### src/rtl/mac_host_seq.sv
// mac_host_seq: host-side sequencer for a tiny MAC. It clears the MAC, issues one accumulate per operand pair,
// turns the shared B/high-byte bus around and returns the 16-bit accumulator as one result per job.
module mac_host_seq #(
  parameter int LEN      = 4,
  parameter int TURN_CYC = 1
) (
  input  logic        clk,
  input  logic        rst,
  input  logic        op_valid,
  output logic        op_ready,
  input  logic [7:0]  op_a,
  input  logic [7:0]  op_b,
  output logic        res_valid,
  input  logic        res_ready,
  output logic [15:0] res_data,
  output logic        mac_rst_n,
  output logic        mac_ena,
  output logic [7:0]  mac_a,
  output logic [7:0]  mac_b,
  output logic        mac_b_oe,
  input  logic [7:0]  mac_low,
  input  logic [7:0]  mac_high,
  output logic        busy
);
  localparam int CW = $clog2(LEN + 1);
  localparam int TW = $clog2(TURN_CYC + 1);
  typedef enum logic [2:0] {IDLE, CLEAR, ACC, DRAIN, TURN, CAPTURE, HOLD} state_t;
  state_t          r_state;
  logic [CW-1:0]   r_cnt;
  logic [TW-1:0]   r_turn;
  logic            w_hs;
  assign w_hs = op_valid & op_ready;
  always_ff @(posedge clk or posedge rst) begin
    if (rst) begin
      r_state   <= IDLE;
      r_cnt     <= '0;
      r_turn    <= '0;
      op_ready  <= 1'b0;
      res_valid <= 1'b0;
      res_data  <= '0;
      mac_rst_n <= 1'b0;
      mac_ena   <= 1'b0;
      mac_a     <= '0;
      mac_b     <= '0;
      mac_b_oe  <= 1'b0;
      busy      <= 1'b0;
    end else begin
      case (r_state)
        IDLE: begin
          mac_rst_n <= 1'b1;
          if (op_valid) begin
            r_state   <= CLEAR;
            mac_rst_n <= 1'b0;
            mac_b_oe  <= 1'b1;
            mac_b     <= '0;
            busy      <= 1'b1;
          end
        end
        CLEAR: begin
          r_state   <= ACC;
          mac_rst_n <= 1'b1;
          op_ready  <= 1'b1;
          r_cnt     <= '0;
        end
        ACC: begin
          mac_ena <= w_hs;
          if (w_hs) begin
            mac_a <= op_a;
            mac_b <= op_b;
            r_cnt <= r_cnt + CW'(1);
            if (r_cnt == CW'(LEN - 1)) begin
              op_ready <= 1'b0;
              r_state  <= DRAIN;
            end
          end
        end
        // last pulse is on the pins now; release the bus for the MAC high byte
        DRAIN: begin
          r_state  <= TURN;
          mac_ena  <= 1'b0;
          mac_b_oe <= 1'b0;
          mac_b    <= '0;
          r_turn   <= '0;
        end
        TURN: begin
          r_turn <= r_turn + TW'(1);
          if (r_turn == TW'(TURN_CYC - 1)) r_state <= CAPTURE;
        end
        CAPTURE: begin
          r_state   <= HOLD;
          res_data  <= {mac_high, mac_low};
          res_valid <= 1'b1;
        end
        HOLD: begin
          if (res_ready) begin
            r_state   <= IDLE;
            res_valid <= 1'b0;
            busy      <= 1'b0;
          end
        end
        default: r_state <= IDLE;
      endcase
    end
  end
endmodule

### config.mk
export PLATFORM = ihp-sg13g2
export DESIGN_NAME = mac_host_seq
export DESIGN_NICKNAME = d
export VERILOG_FILES = /design/src/rtl/mac_host_seq.sv
export SDC_FILE = /design/constraint.sdc
export NUM_CORES = 1
export LEC_CHECK = 0
export BUFFER_PORTS_ARGS = -buffer_cell sg13g2_buf_2
export CAP_MARGIN = 20
export CELL_PAD_IN_SITES_DETAIL_PLACEMENT = 0
export CELL_PAD_IN_SITES_GLOBAL_PLACEMENT = 1
export CORE_ASPECT_RATIO = 1.25
export CORE_MARGIN = 22
export CORE_UTILIZATION = 41
export DETAILED_ROUTE_END_ITERATION = 16
export GPL_ROUTABILITY_DRIVEN = 0
export PLACE_DENSITY = 0.93
export SKIP_LAST_GASP = 1
export SYNTH_ARGS = -nofsm -noshare
export SYNTH_HDL_FRONTEND = slang
export SYNTH_SLANG_ARGS = --single-unit
### constraint.sdc
create_clock -name clk -period 1.65 [get_ports clk]
set_input_delay 0.33 -clock clk [delete_from_list [all_inputs] [get_ports clk]]
set_output_delay 0.33 -clock clk [all_outputs]
set_load 0.1 [all_outputs]
# ---- Word level (Yosys, flattened, before mapping)
# Index checks and enable logic that the tools add are counted.
dict set report totals {
  wordCells 67
  reg_bits 45
  output_inout_bits 38
  inputBits 36
}
dict set report classes {
  reduce_logical 17
  mux 23
  addsub 2
  n_eq_ne 12
  n_bitwise 1
}
# op count
set ops {}
lappend ops {{$pmux 8 s3} 1}
lappend ops {{$pmux 3 s7} 1}
lappend ops {{$mux 3} 6}
lappend ops {{$mux 8} 2}
lappend ops {{$pmux 1 s2} 7}
lappend ops {{$reduce_bool 2->1} 7}
lappend ops {{$ne 2x2->1 const B} 5}
lappend ops {{$eq 3x2->1 const B} 3}
lappend ops {{$eq 3x3->1 const B} 3}
lappend ops {{$reduce_and 3->1} 3}
lappend ops {{$reduce_and 2->1} 4}
lappend ops {{$pmux 3 s2} 1}
lappend ops {{$mux 1} 5}
lappend ops {{$reduce_and 5->1} 1}
lappend ops {{$add 3x1->3 const B} 1}
lappend ops {{$eq 3x1->1 const B} 1}
lappend ops {{$logic_not 3->1} 1}
lappend ops {{$reduce_bool 3->1} 1}
lappend ops {{$add 1x1->1 const B} 1}
lappend ops {{$and 1x1->1} 1}

# ---- Logic depth before layout (Yosys ltp)
# Gate-level depths: netlist (run 1).
dict set report depth {
  word_depth 4
  depth_mapped 5
  mapped_depth_nobuf 3
}

# ---- Worst setup path before layout (run 1)
# No wires, ideal clock.
dict set report synth_timing {
  kind {flip-flop to flip-flop}
  start {register op_ready}
  end {register mac_a[0]}
  path_buffers 1
  period_less_slack_ps 1241
  path_stages_with_launch 5
  t_required_ps 1524
  setup_time_ps 126
  slack_ps 409
  t_arrival_ps 1115
  path_cell_list {dfrbpq_1 -> nand3b_1 -> buf_2 -> nor2_2 -> mux2_1}
}
dict set report synth_between {
  elab_chain_cells 2
}
# element line_no
set synth_lines {}
lappend synth_lines {{start: declaration} 10} ;# output logic op_ready,
lappend synth_lines {{start signal: assignment} 38} ;# op_ready <= 1'b0;
lappend synth_lines {{start signal: assignment} 62} ;# op_ready <= 1'b1;
lappend synth_lines {{start signal: assignment} 72} ;# op_ready <= 1'b0;
lappend synth_lines {{$and 1x1->1} 32} ;# assign w_hs = op_valid & op_ready;
lappend synth_lines {{$reduce_and 2->1 (no line)} -}
lappend synth_lines {{end signal: assignment} 68} ;# mac_a <= op_a;
lappend synth_lines {{end: declaration} 18} ;# output logic [7:0] mac_a,
# Every way passes these cells.
# A chain may end at the register's enable or synchronous reset.

# ---- Worst setup path in the final report (run 1)
dict set report layout_timing {
  start {register op_ready}
  end {register mac_a[3]}
}
# The elaborated chain is that of the path after synthesis.

==> results of run 1 <==
[routing by layer]
metal   vias up  routed length [um]  part of all wire
Metal5        -                   0                 0
Metal4        0                 108             0.014
Metal3       30                3180              0.42
Metal2      738                4234              0.56
Metal1      904                   -                 -
[report_power, final]
group | internal, uW | switching [uW] | total, uW
Sequential | 2130 | 186 | 2310
Clock | 205 | 224 | 430
Combinational | 630 | 1860 | 2490
[cell type report]
class	instances	area, um^2
clock inverters	3	16.33
clock buffers	9	130.6
flip-flops and latches	45	2205
multi-input cells	121	1383
repair buffers	99	856.4
inverters	16	87.09
fillers	521	4365
[final timing paths]
path                                             to  slack (ns)
setup / recovery               mac_a[3]$_DFFE_PP0P_        0.44
hold / removal                 mac_a[4]$_DFFE_PP0P_        0.29
setup reg to reg               mac_a[3]$_DFFE_PP0P_        0.44
hold reg to reg                r_cnt[2]$_DFFE_PP0P_        0.30
max in group asynchronous  res_data[14]$_DFFE_PP0P_        0.83
min in group asynchronous   res_data[5]$_DFFE_PP0P_        0.41
[cell usage after synthesis]
| library cell | number | area [um^2] |
|---|---|---|
| nor2_2 | 1 | 10.89 |
| buf_8 | 2 | 47.17 |
| dfrbpq_1 | 45 | 2204 |
| nor3_1 | 1 | 9.072 |
| or4_1 | 2 | 29.03 |
| nand2b_2 | 1 | 14.52 |
| nand4_1 | 1 | 10.89 |
| o21ai_1 | 26 | 235.9 |
| buf_1 | 5 | 36.29 |
| nand2_2 | 1 | 10.89 |
| nor2b_2 | 1 | 12.70 |
| a21oi_1 | 7 | 63.50 |
| nor2_1 | 6 | 43.55 |
| nor2b_1 | 13 | 117.9 |
| or3_1 | 9 | 114.3 |
| inv_1 | 16 | 87.09 |
| nand2b_1 | 2 | 18.14 |
| mux2_1 | 24 | 435.5 |
| a21o_1 | 1 | 12.70 |
| a221oi_1 | 3 | 43.55 |
| or2_1 | 1 | 9.072 |
| buf_2 | 3 | 27.22 |
| nand3b_1 | 2 | 25.40 |
| nand2_1 | 4 | 29.03 |
| nand3_1 | 15 | 136.1 |
[cell usage in the layout, fill, tap and decap left out, types with 2 or more instances in the layout]
cell      count
a21oi_1       7
a221oi_1      3
buf_1        23
buf_2        76
buf_4         9
dfrbpq_1     45
inv_1        19
mux2_1       24
nand2_1       4
nand2b_1      2
nand3_1      15
nand3b_1      2
nor2_1        6
nor2b_1      13
o21ai_1      26
or3_1         9
or4_1         2
[state kept, by name, summed over array words and instances, names as in the netlist, 3 cells and up]
name      count
mac_a         8
res_data     16
r_state       3
r_cnt         3
mac_b         8
[cells by family (layout without fill, tap and decap cells)]
logic type	Yosys count	count (layout)	share of synthesized area
compound gates	37	37	0.09396
buf+inv	26	127	0.05225
flops	45	45	0.5825
mux	24	24	0.1151
simple gates	60	60	0.1563
[stage by stage]
step	instances	power, uW	hold slack [ns]
floorplan	192	4323	0.2744
global placement	281	4807	0.2893
CTS	293	5285	0.2791
global route	293	5451	0.2611
finish	293	5237	0.2907
detailed placement	281	4851	0.2956
==> results.toml, run 1 <==
[clocking]
cts-root-buf = "buf_4"
cts_tree = "built"
h-tree-depth = 3
cts_setup_buffers = 0
clk_latency_ns = 0.23
hold_buffers = 0
numCtsBuffers = 9
clk_transition_reported_paths_ns = 0.04
cts_sinks = 45
cts.repair.resized = 0
cts.path.max_buffers = 2

[setup_path]
critical-path-top-delay-family = "simple AND/OR/NAND/NOR gates"
cp_slowest_cell = "nand3b_1"
crit_path_start = "op_ready$_DFFE_PP0P_"
cp.depth = 4
worst_r2r_path_depth = 4
path_cells = "nand3b_1, nor2_2, buf_1, mux2_1"
path_buf_inv = 1
end_kind = "flip-flop"
worstPathRequired_ns = 1.76
path_class = "flip-flop to flip-flop"
crit_fanout = 8
startpoint_type = "flip-flop"
critPathArrivalTime_ns = 1.32
r2r-start = "op_ready$_DFFE_PP0P_"
cpPeakStageDelay_ns = 0.30

[place]
dp_hpwl_mm = 6.102
port_buffers = 73
dpl_cell_area_um2 = 4531
dp_slack_ns = 0.2984

[routing]
ant_nets = 0
totalWireLength_mm = 7.523
vias = 1672
routedWlPerCell_um = 25.68
route.detailed.drc = 0
via_per_inst = 5.706
dr.pass1.iters = 4
drt_iter0_drc = 53

[layout]
fin_util = 0.5173
final_area_um2 = 4678
post_route_cells_drive_above_1_share = 0.3038
diodes = 0
syn_to_final_growth_pct = 23.59
nNetsFinal = 328

[yosys]
synth_seq_cells = 45
syn_area_per_cell_um2 = 19.71
synthCells = 192
ys_seq_area_frac = 0.5825
synth_nets = 228
synth_area_um2 = 3785
yosysWarnings = 1
yosysUniqueCellTypes = 25

[grt]
grt_use_metal2 = 0.1421
grt_pass1_wl_mm = 11.42
grt_pass1_vias = 1738
grt_usage = 0.05347
grt_util_metal4 = 0
grt_max_degree = 9
top_usage_layer = "Metal2"
gr-total-overflow = 0
grt_antenna_before_repair = 0
grt_util_metal3 = 0.07963

[timing]
rsz0062_at_grt = "false"
fmax_ghz = 0.8246
worstMarginPinSlew_ns = 0.3875
finalWorstSetupSlack_ns = 0.4373
finalCritPeriodShare = 0.7350
period_needed_ns = 1.213
relSlewSlack = 0.8455
hold_viol_final = 0
finalSetupViolCount = 0
skew_ns = 0.005368
tns_ns = 0
drv_fanout = 0
drv_slew = 0

[pwr]
ir_drop_mv = 6.089
powerDensity_nw_per_um2 = 1120
leakagePower_uw = 0.2994

[run]
drv_cap = 0

[die]
tap_cells = 0
die-area_um2 = 19670
core-area_um2 = 9043
core.rowCount = 28
start_util = 0.4185
die_y_um = 151.4
die_w_um = 129.9
io_pins = 74

[min_path]
hold_path_depth = 2
min_from = "op_a[4]"
hold_path_class = "input pin to flip-flop"

[status]
status = "completed"
Note: power is estimated with default switching activity, not from simulation.
==> run 2, diff against run 1 <==
- clock period: 1.65 -> 1.25 ns (I/O delays scaled with it)
==> run 2 against run 1 <==
Net effect: via count is 0.78% higher; register-to-register slack worse by 0.23 ns; clock skew hardly changed; first-iteration DRC count is 23% higher; final cell count is 0.34% lower; power is 32% higher; sequential power is 32% higher; clock power is 37% higher; largest cell class unchanged; highest routed layer unchanged.
==> results.toml, run 2 (synthesis results as in run 1) <==
[die]
die_w_um = 129.9
die_y_um = 151.4
core.rowCount = 28
tap_cells = 0
io_pins = 74
start_util = 0.4185
core-area_um2 = 9043
die-area_um2 = 19670

[layout]
nNetsFinal = 327
post_route_cells_drive_above_1_share = 0.3116
syn_to_final_growth_pct = 23.49
largest_registers = "res_data x16, mac_a x8, mac_b x8"
top_register = "res_data"
final_area_um2 = 4674
diodes = 0
mostFrequentLayoutCell = "buf_2"
layout_common_cells = "78 x buf_2, 45 x dfrbpq_1, 26 x o21ai_1"
largest_reg_flops = 16

[setup_path]
end_kind = "primary output"
startpoint_type = "flip-flop"
cp_slowest_cell = "buf_2"
worstPathRequired_ns = 1.00
r2r_slack_ns = 0.21
critPathArrivalTime_ns = 0.81
cpPeakStageDelay_ns = 0.25
path_cells = "buf_1, buf_2"
path_class = "flip-flop to primary output"
crit_fanout = 6
r2r-start = "r_state[2]$_DFFE_PP0P_"
worst_r2r_path_depth = 5
r2r-end = "r_state[2]$_DFFE_PP0P_"

[timing]
period_needed_ns = 1.063
rsz0062_at_grt = "false"
relSlewSlack = 0.8394
tns_ns = 0
drv_slew = 0
finalSetupViolCount = 0
holdWs_ns = 0.2045
hold_viol_final = 0
drv_fanout = 0
finalWorstSetupSlack_ns = 0.1868
fmax_ghz = 0.9406
finalCritPeriodShare = 0.8505
skew_ns = 0.005814
worstMarginPinSlew_ns = 0.4028

[routing]
ant_nets = 0
via_per_inst = 5.771
route.detailed.drc = 0
vias = 1685
drt_iter0_drc = 65
dr.pass1.iters = 4
routedWlPerCell_um = 26.53
totalWireLength_mm = 7.748

[grt]
grt_max_degree = 9
grt_pass1_wl_mm = 12.27
grt_pass1_vias = 1821
grt_usage = 0.05565
grt_antenna_before_repair = 0
gr-total-overflow = 0

[pwr]
powerDensity_nw_per_um2 = 1483
switching_share = 0.4354
p_comb_frac = 0.474
pwr-share-seq = 0.441
clockPowerShare = 0.085
p_int_uw = 3914
total_power_uw = 6933
leakagePower_uw = 0.3007
p_sw_uw = 3019
ir_drop_mv = 12.08

[min_path]
hold_path_class = "input pin to flip-flop"
min_from = "op_a[4]"
hold_path_end = "mac_a[4]$_DFFE_PP0P_"
hold_path_depth = 2

[clocking]
numCtsBuffers = 9
clk_latency_ns = 0.23
h-tree-depth = 3
cts_sinks = 45
cts_setup_buffers = 0
cts-root-buf = "buf_4"
cts.path.max_buffers = 2
cts_tree = "built"
clk_transition_reported_paths_ns = 0.05
hold_buffers = 0
cts.repair.resized = 0

[place]
dp_slack_ns = 0.1563
dpl_cell_area_um2 = 4527
port_buffers = 73
dp_hpwl_mm = 6.181

[status]
status = "completed"

[run]
drv_cap = 0
## run 2: how the worst max path moves through the flow
stage | slack (ns) | startpoint | cells past startpoint | to
detailed placement | 0.16 | op_valid | 6 | mac_b[2]$_DFFE_PP0P_
global route | 0.13 | op_ready$_DFFE_PP0P_ | 2 | op_ready
CTS | 0.16 | op_ready$_DFFE_PP0P_ | 2 | op_ready
finish | 0.19 | op_ready$_DFFE_PP0P_ | 2 | op_ready
global placement | 0.18 | op_valid | 6 | mac_b[5]$_DFFE_PP0P_
floorplan | 0.007 | rst | 1 | busy$_DFFE_PP0P_
## run 2: cell type report
class	instances	area (um^2)
fill	515	4369
sequential	45	2205
multi-input combinational	121	1383
timing repair buffer	98	852.8
clock buffer	9	130.6
inverter	16	87.09
clock inverter	3	16.33
## run 2: through the flow
stage | cells | util
after floorplan | 192 | -
after global placement | 280 | 0.5006
after detailed placement | 280 | 0.5006
after CTS | 292 | 0.5169
after global routing | 292 | 0.5169
final | 292 | 0.5169
## run 2: worst max-delay path, delay by kind of cell, from the launching register on
family                 cells  cell delay [ns]
buffers and inverters      2             0.38
DFF                        1             0.20
## run 2: power groups by stage
stage | registers [uW] | clock network, uW | logic [uW]
6_report | 3060 | 587 | 3290
5_1_grt | 3120 | 659 | 3460
4_1_cts | 3070 | 607 | 3320
3_5_place_dp | 3090 | 0 | 3310
3_3_place_gp | 3070 | 0 | 3280
2_1_floorplan | 4820 | 0 | 891
## run 2: layer usage
layer   wire (um)  vias up  GRT usage
Metal1          -      898          -
Metal2       4416      768     0.1513
Metal3       3252       19    0.08034
Metal4         79        0          0
Metal5          0        -          0
==> run 3, diff against run 2 <==
- PLACE_DENSITY: 0.93 -> 0.86
- TNS_END_PERCENT: not set -> 50
==> run 3 against run 2 <==
Net effect: final area grew 0.93%; die area is the same; register-to-register slack lost 0.11 ns; combinational power grew 1%.
==> results.toml, run 3 (synthesis results as in run 1) <==
[timing]
fmax_ghz = 0.8698
finalSetupViolCount = 0
skew_ns = 0.009646
drv_fanout = 0
hold_viol_final = 0
period_needed_ns = 1.150
tns_ns = 0
rsz0062_at_grt = "false"
finalCritPeriodShare = 0.9197
worstMarginPinSlew_ns = 0.2268
relSlewSlack = 0.9095
drv_slew = 0

[grt]
grt_pass1_wl_mm = 12.22
grt_antenna_before_repair = 0
grt_pass1_vias = 1784
grt_max_degree = 9
grt_usage = 0.05600
gr-total-overflow = 0

[setup_path]
cpPeakStageDelay_ns = 0.27
worstPathRequired_ns = 1.34
end_kind = "flip-flop"
path_common_cell = "buf_1"
path_class = "flip-flop to flip-flop"
path_cells = "nand2b_2, buf_1, buf_1, nand2_1, a221oi_1"
crit_fanout = 8
cp_slowest_cell = "dfrbpq_1"
startpoint_type = "flip-flop"
critPathArrivalTime_ns = 1.24

[routing]
dr.pass1.iters = 4
drt_iter0_drc = 45
route.detailed.drc = 0
wl_metal3_mm = 3.468
vias = 1663
wl_metal4_um = 27
routedWlPerCell_um = 26.71
ant_nets = 0
via_per_inst = 5.618
metal2_length_mm = 4.409
totalWireLength_mm = 7.906

[place]
dpl_cell_area_um2 = 4570
port_buffers = 73
dp_hpwl_mm = 6.396

[clocking]
cts.repair.resized = 0
cts-root-buf = "buf_4"
cts_tree = "built"
h-tree-depth = 3
clk_latency_ns = 0.23
cts_sinks = 45
numCtsBuffers = 9
cts_setup_buffers = 0
hold_buffers = 0
cts.path.max_buffers = 2
clk_transition_reported_paths_ns = 0.05

[layout]
post_route_cells_drive_above_1_share = 0.3074
layout_common_cells = "77 x buf_2, 45 x dfrbpq_1, 26 x o21ai_1"
nNetsFinal = 331
top_register = "res_data"
fillers = 529
final_area_um2 = 4717
largest_reg_flops = 16
syn_to_final_growth_pct = 24.64
mostFrequentLayoutCell = "buf_2"
largest_registers = "res_data x16, mac_a x8, mac_b x8"
multi_input_area_um2 = 1383
ff_latch_area_um2 = 2205
diodes = 0

[min_path]
hold_path_class = "input pin to flip-flop"

[die]
die_y_um = 151.4
die_w_um = 129.9
core.rowCount = 28
io_pins = 74
core-area_um2 = 9043
tap_cells = 0
die-area_um2 = 19670
start_util = 0.4185

[pwr]
ir_drop_mv = 11.14
leakagePower_uw = 0.2937
powerDensity_nw_per_um2 = 1479

[status]
status = "completed"

[run]
drv_cap = 0
==> run 3: cell count changes in the layout (fill, tap and decap cells not counted), sizes merged <==
cell,delta
buf,+4
==> run 3: final timing paths <==
kind | start | to | slack, ns | cells after the start
worst max-delay path | r_state[2]$_DFFE_PP0P_ | r_turn$_DFFE_PP0P_ | 0.10 | 5
worst min-delay path | op_a[7] | mac_a[7]$_DFFE_PP0P_ | 0.21 | 2
worst max register to register | r_state[2]$_DFFE_PP0P_ | r_turn$_DFFE_PP0P_ | 0.10 | 5
worst min register to register | r_cnt[2]$_DFFE_PP0P_ | r_cnt[2]$_DFFE_PP0P_ | 0.31 | 2
max in group asynchronous | rst | mac_b[7]$_DFFE_PP0P_ | 0.60 | 4
min in group asynchronous | rst | mac_a[3]$_DFFE_PP0P_ | 0.28 | 2
==> run 3: where the power goes <==
group          switching (uW)  internal (uW)  total [uW]
clock                     312            272         584
sequential                258           2810        3060
combinational            2480            852        3330
total                    3050           3930        6980
==> run 3: worst max-delay path, delay by kind of cell (launching register included) <==
kind	cells	cell delay (ns)
buf+inv	2	0.32
simple gates	2	0.28
flops	1	0.27
compound gates	1	0.15
==> run 3: layout make-up <==
| type | instances | share of cell area |
|---|---|---|
| Sequential cell | 45 | 0.4673 |
| Timing Repair Buffer | 102 | 0.1900 |
| Inverter | 16 | 0.01846 |
| Multi-Input combinational cell | 121 | 0.2931 |
| Clock buffer | 9 | 0.02769 |
| Clock inverter | 3 | 0.003462 |
==> run 3: through the flow <==
stage	util	hold WS (ns)	instances	power, uW	setup slack [ns]
2_1_floorplan	-	0.2744	192	5706	0.006618
3_3_place_gp	0.5046	0.2894	283	6393	0.1650
3_5_place_dp	0.5054	0.2882	284	6445	0.1119
4_1_cts	0.5217	0.2055	296	7036	0.09479
5_1_grt	0.5217	0.1955	296	7269	0.03789
6_report	0.5217	0.2149	296	6979	0.1004
==> run 3: metal layers <==
metal   track usage  vias to the layer above  share of wire
Metal5            0                        -              0
Metal4            0                        0         0.0034
Metal3      0.08598                        8           0.44
Metal2       0.1454                      745           0.56
Metal1            -                      910              -
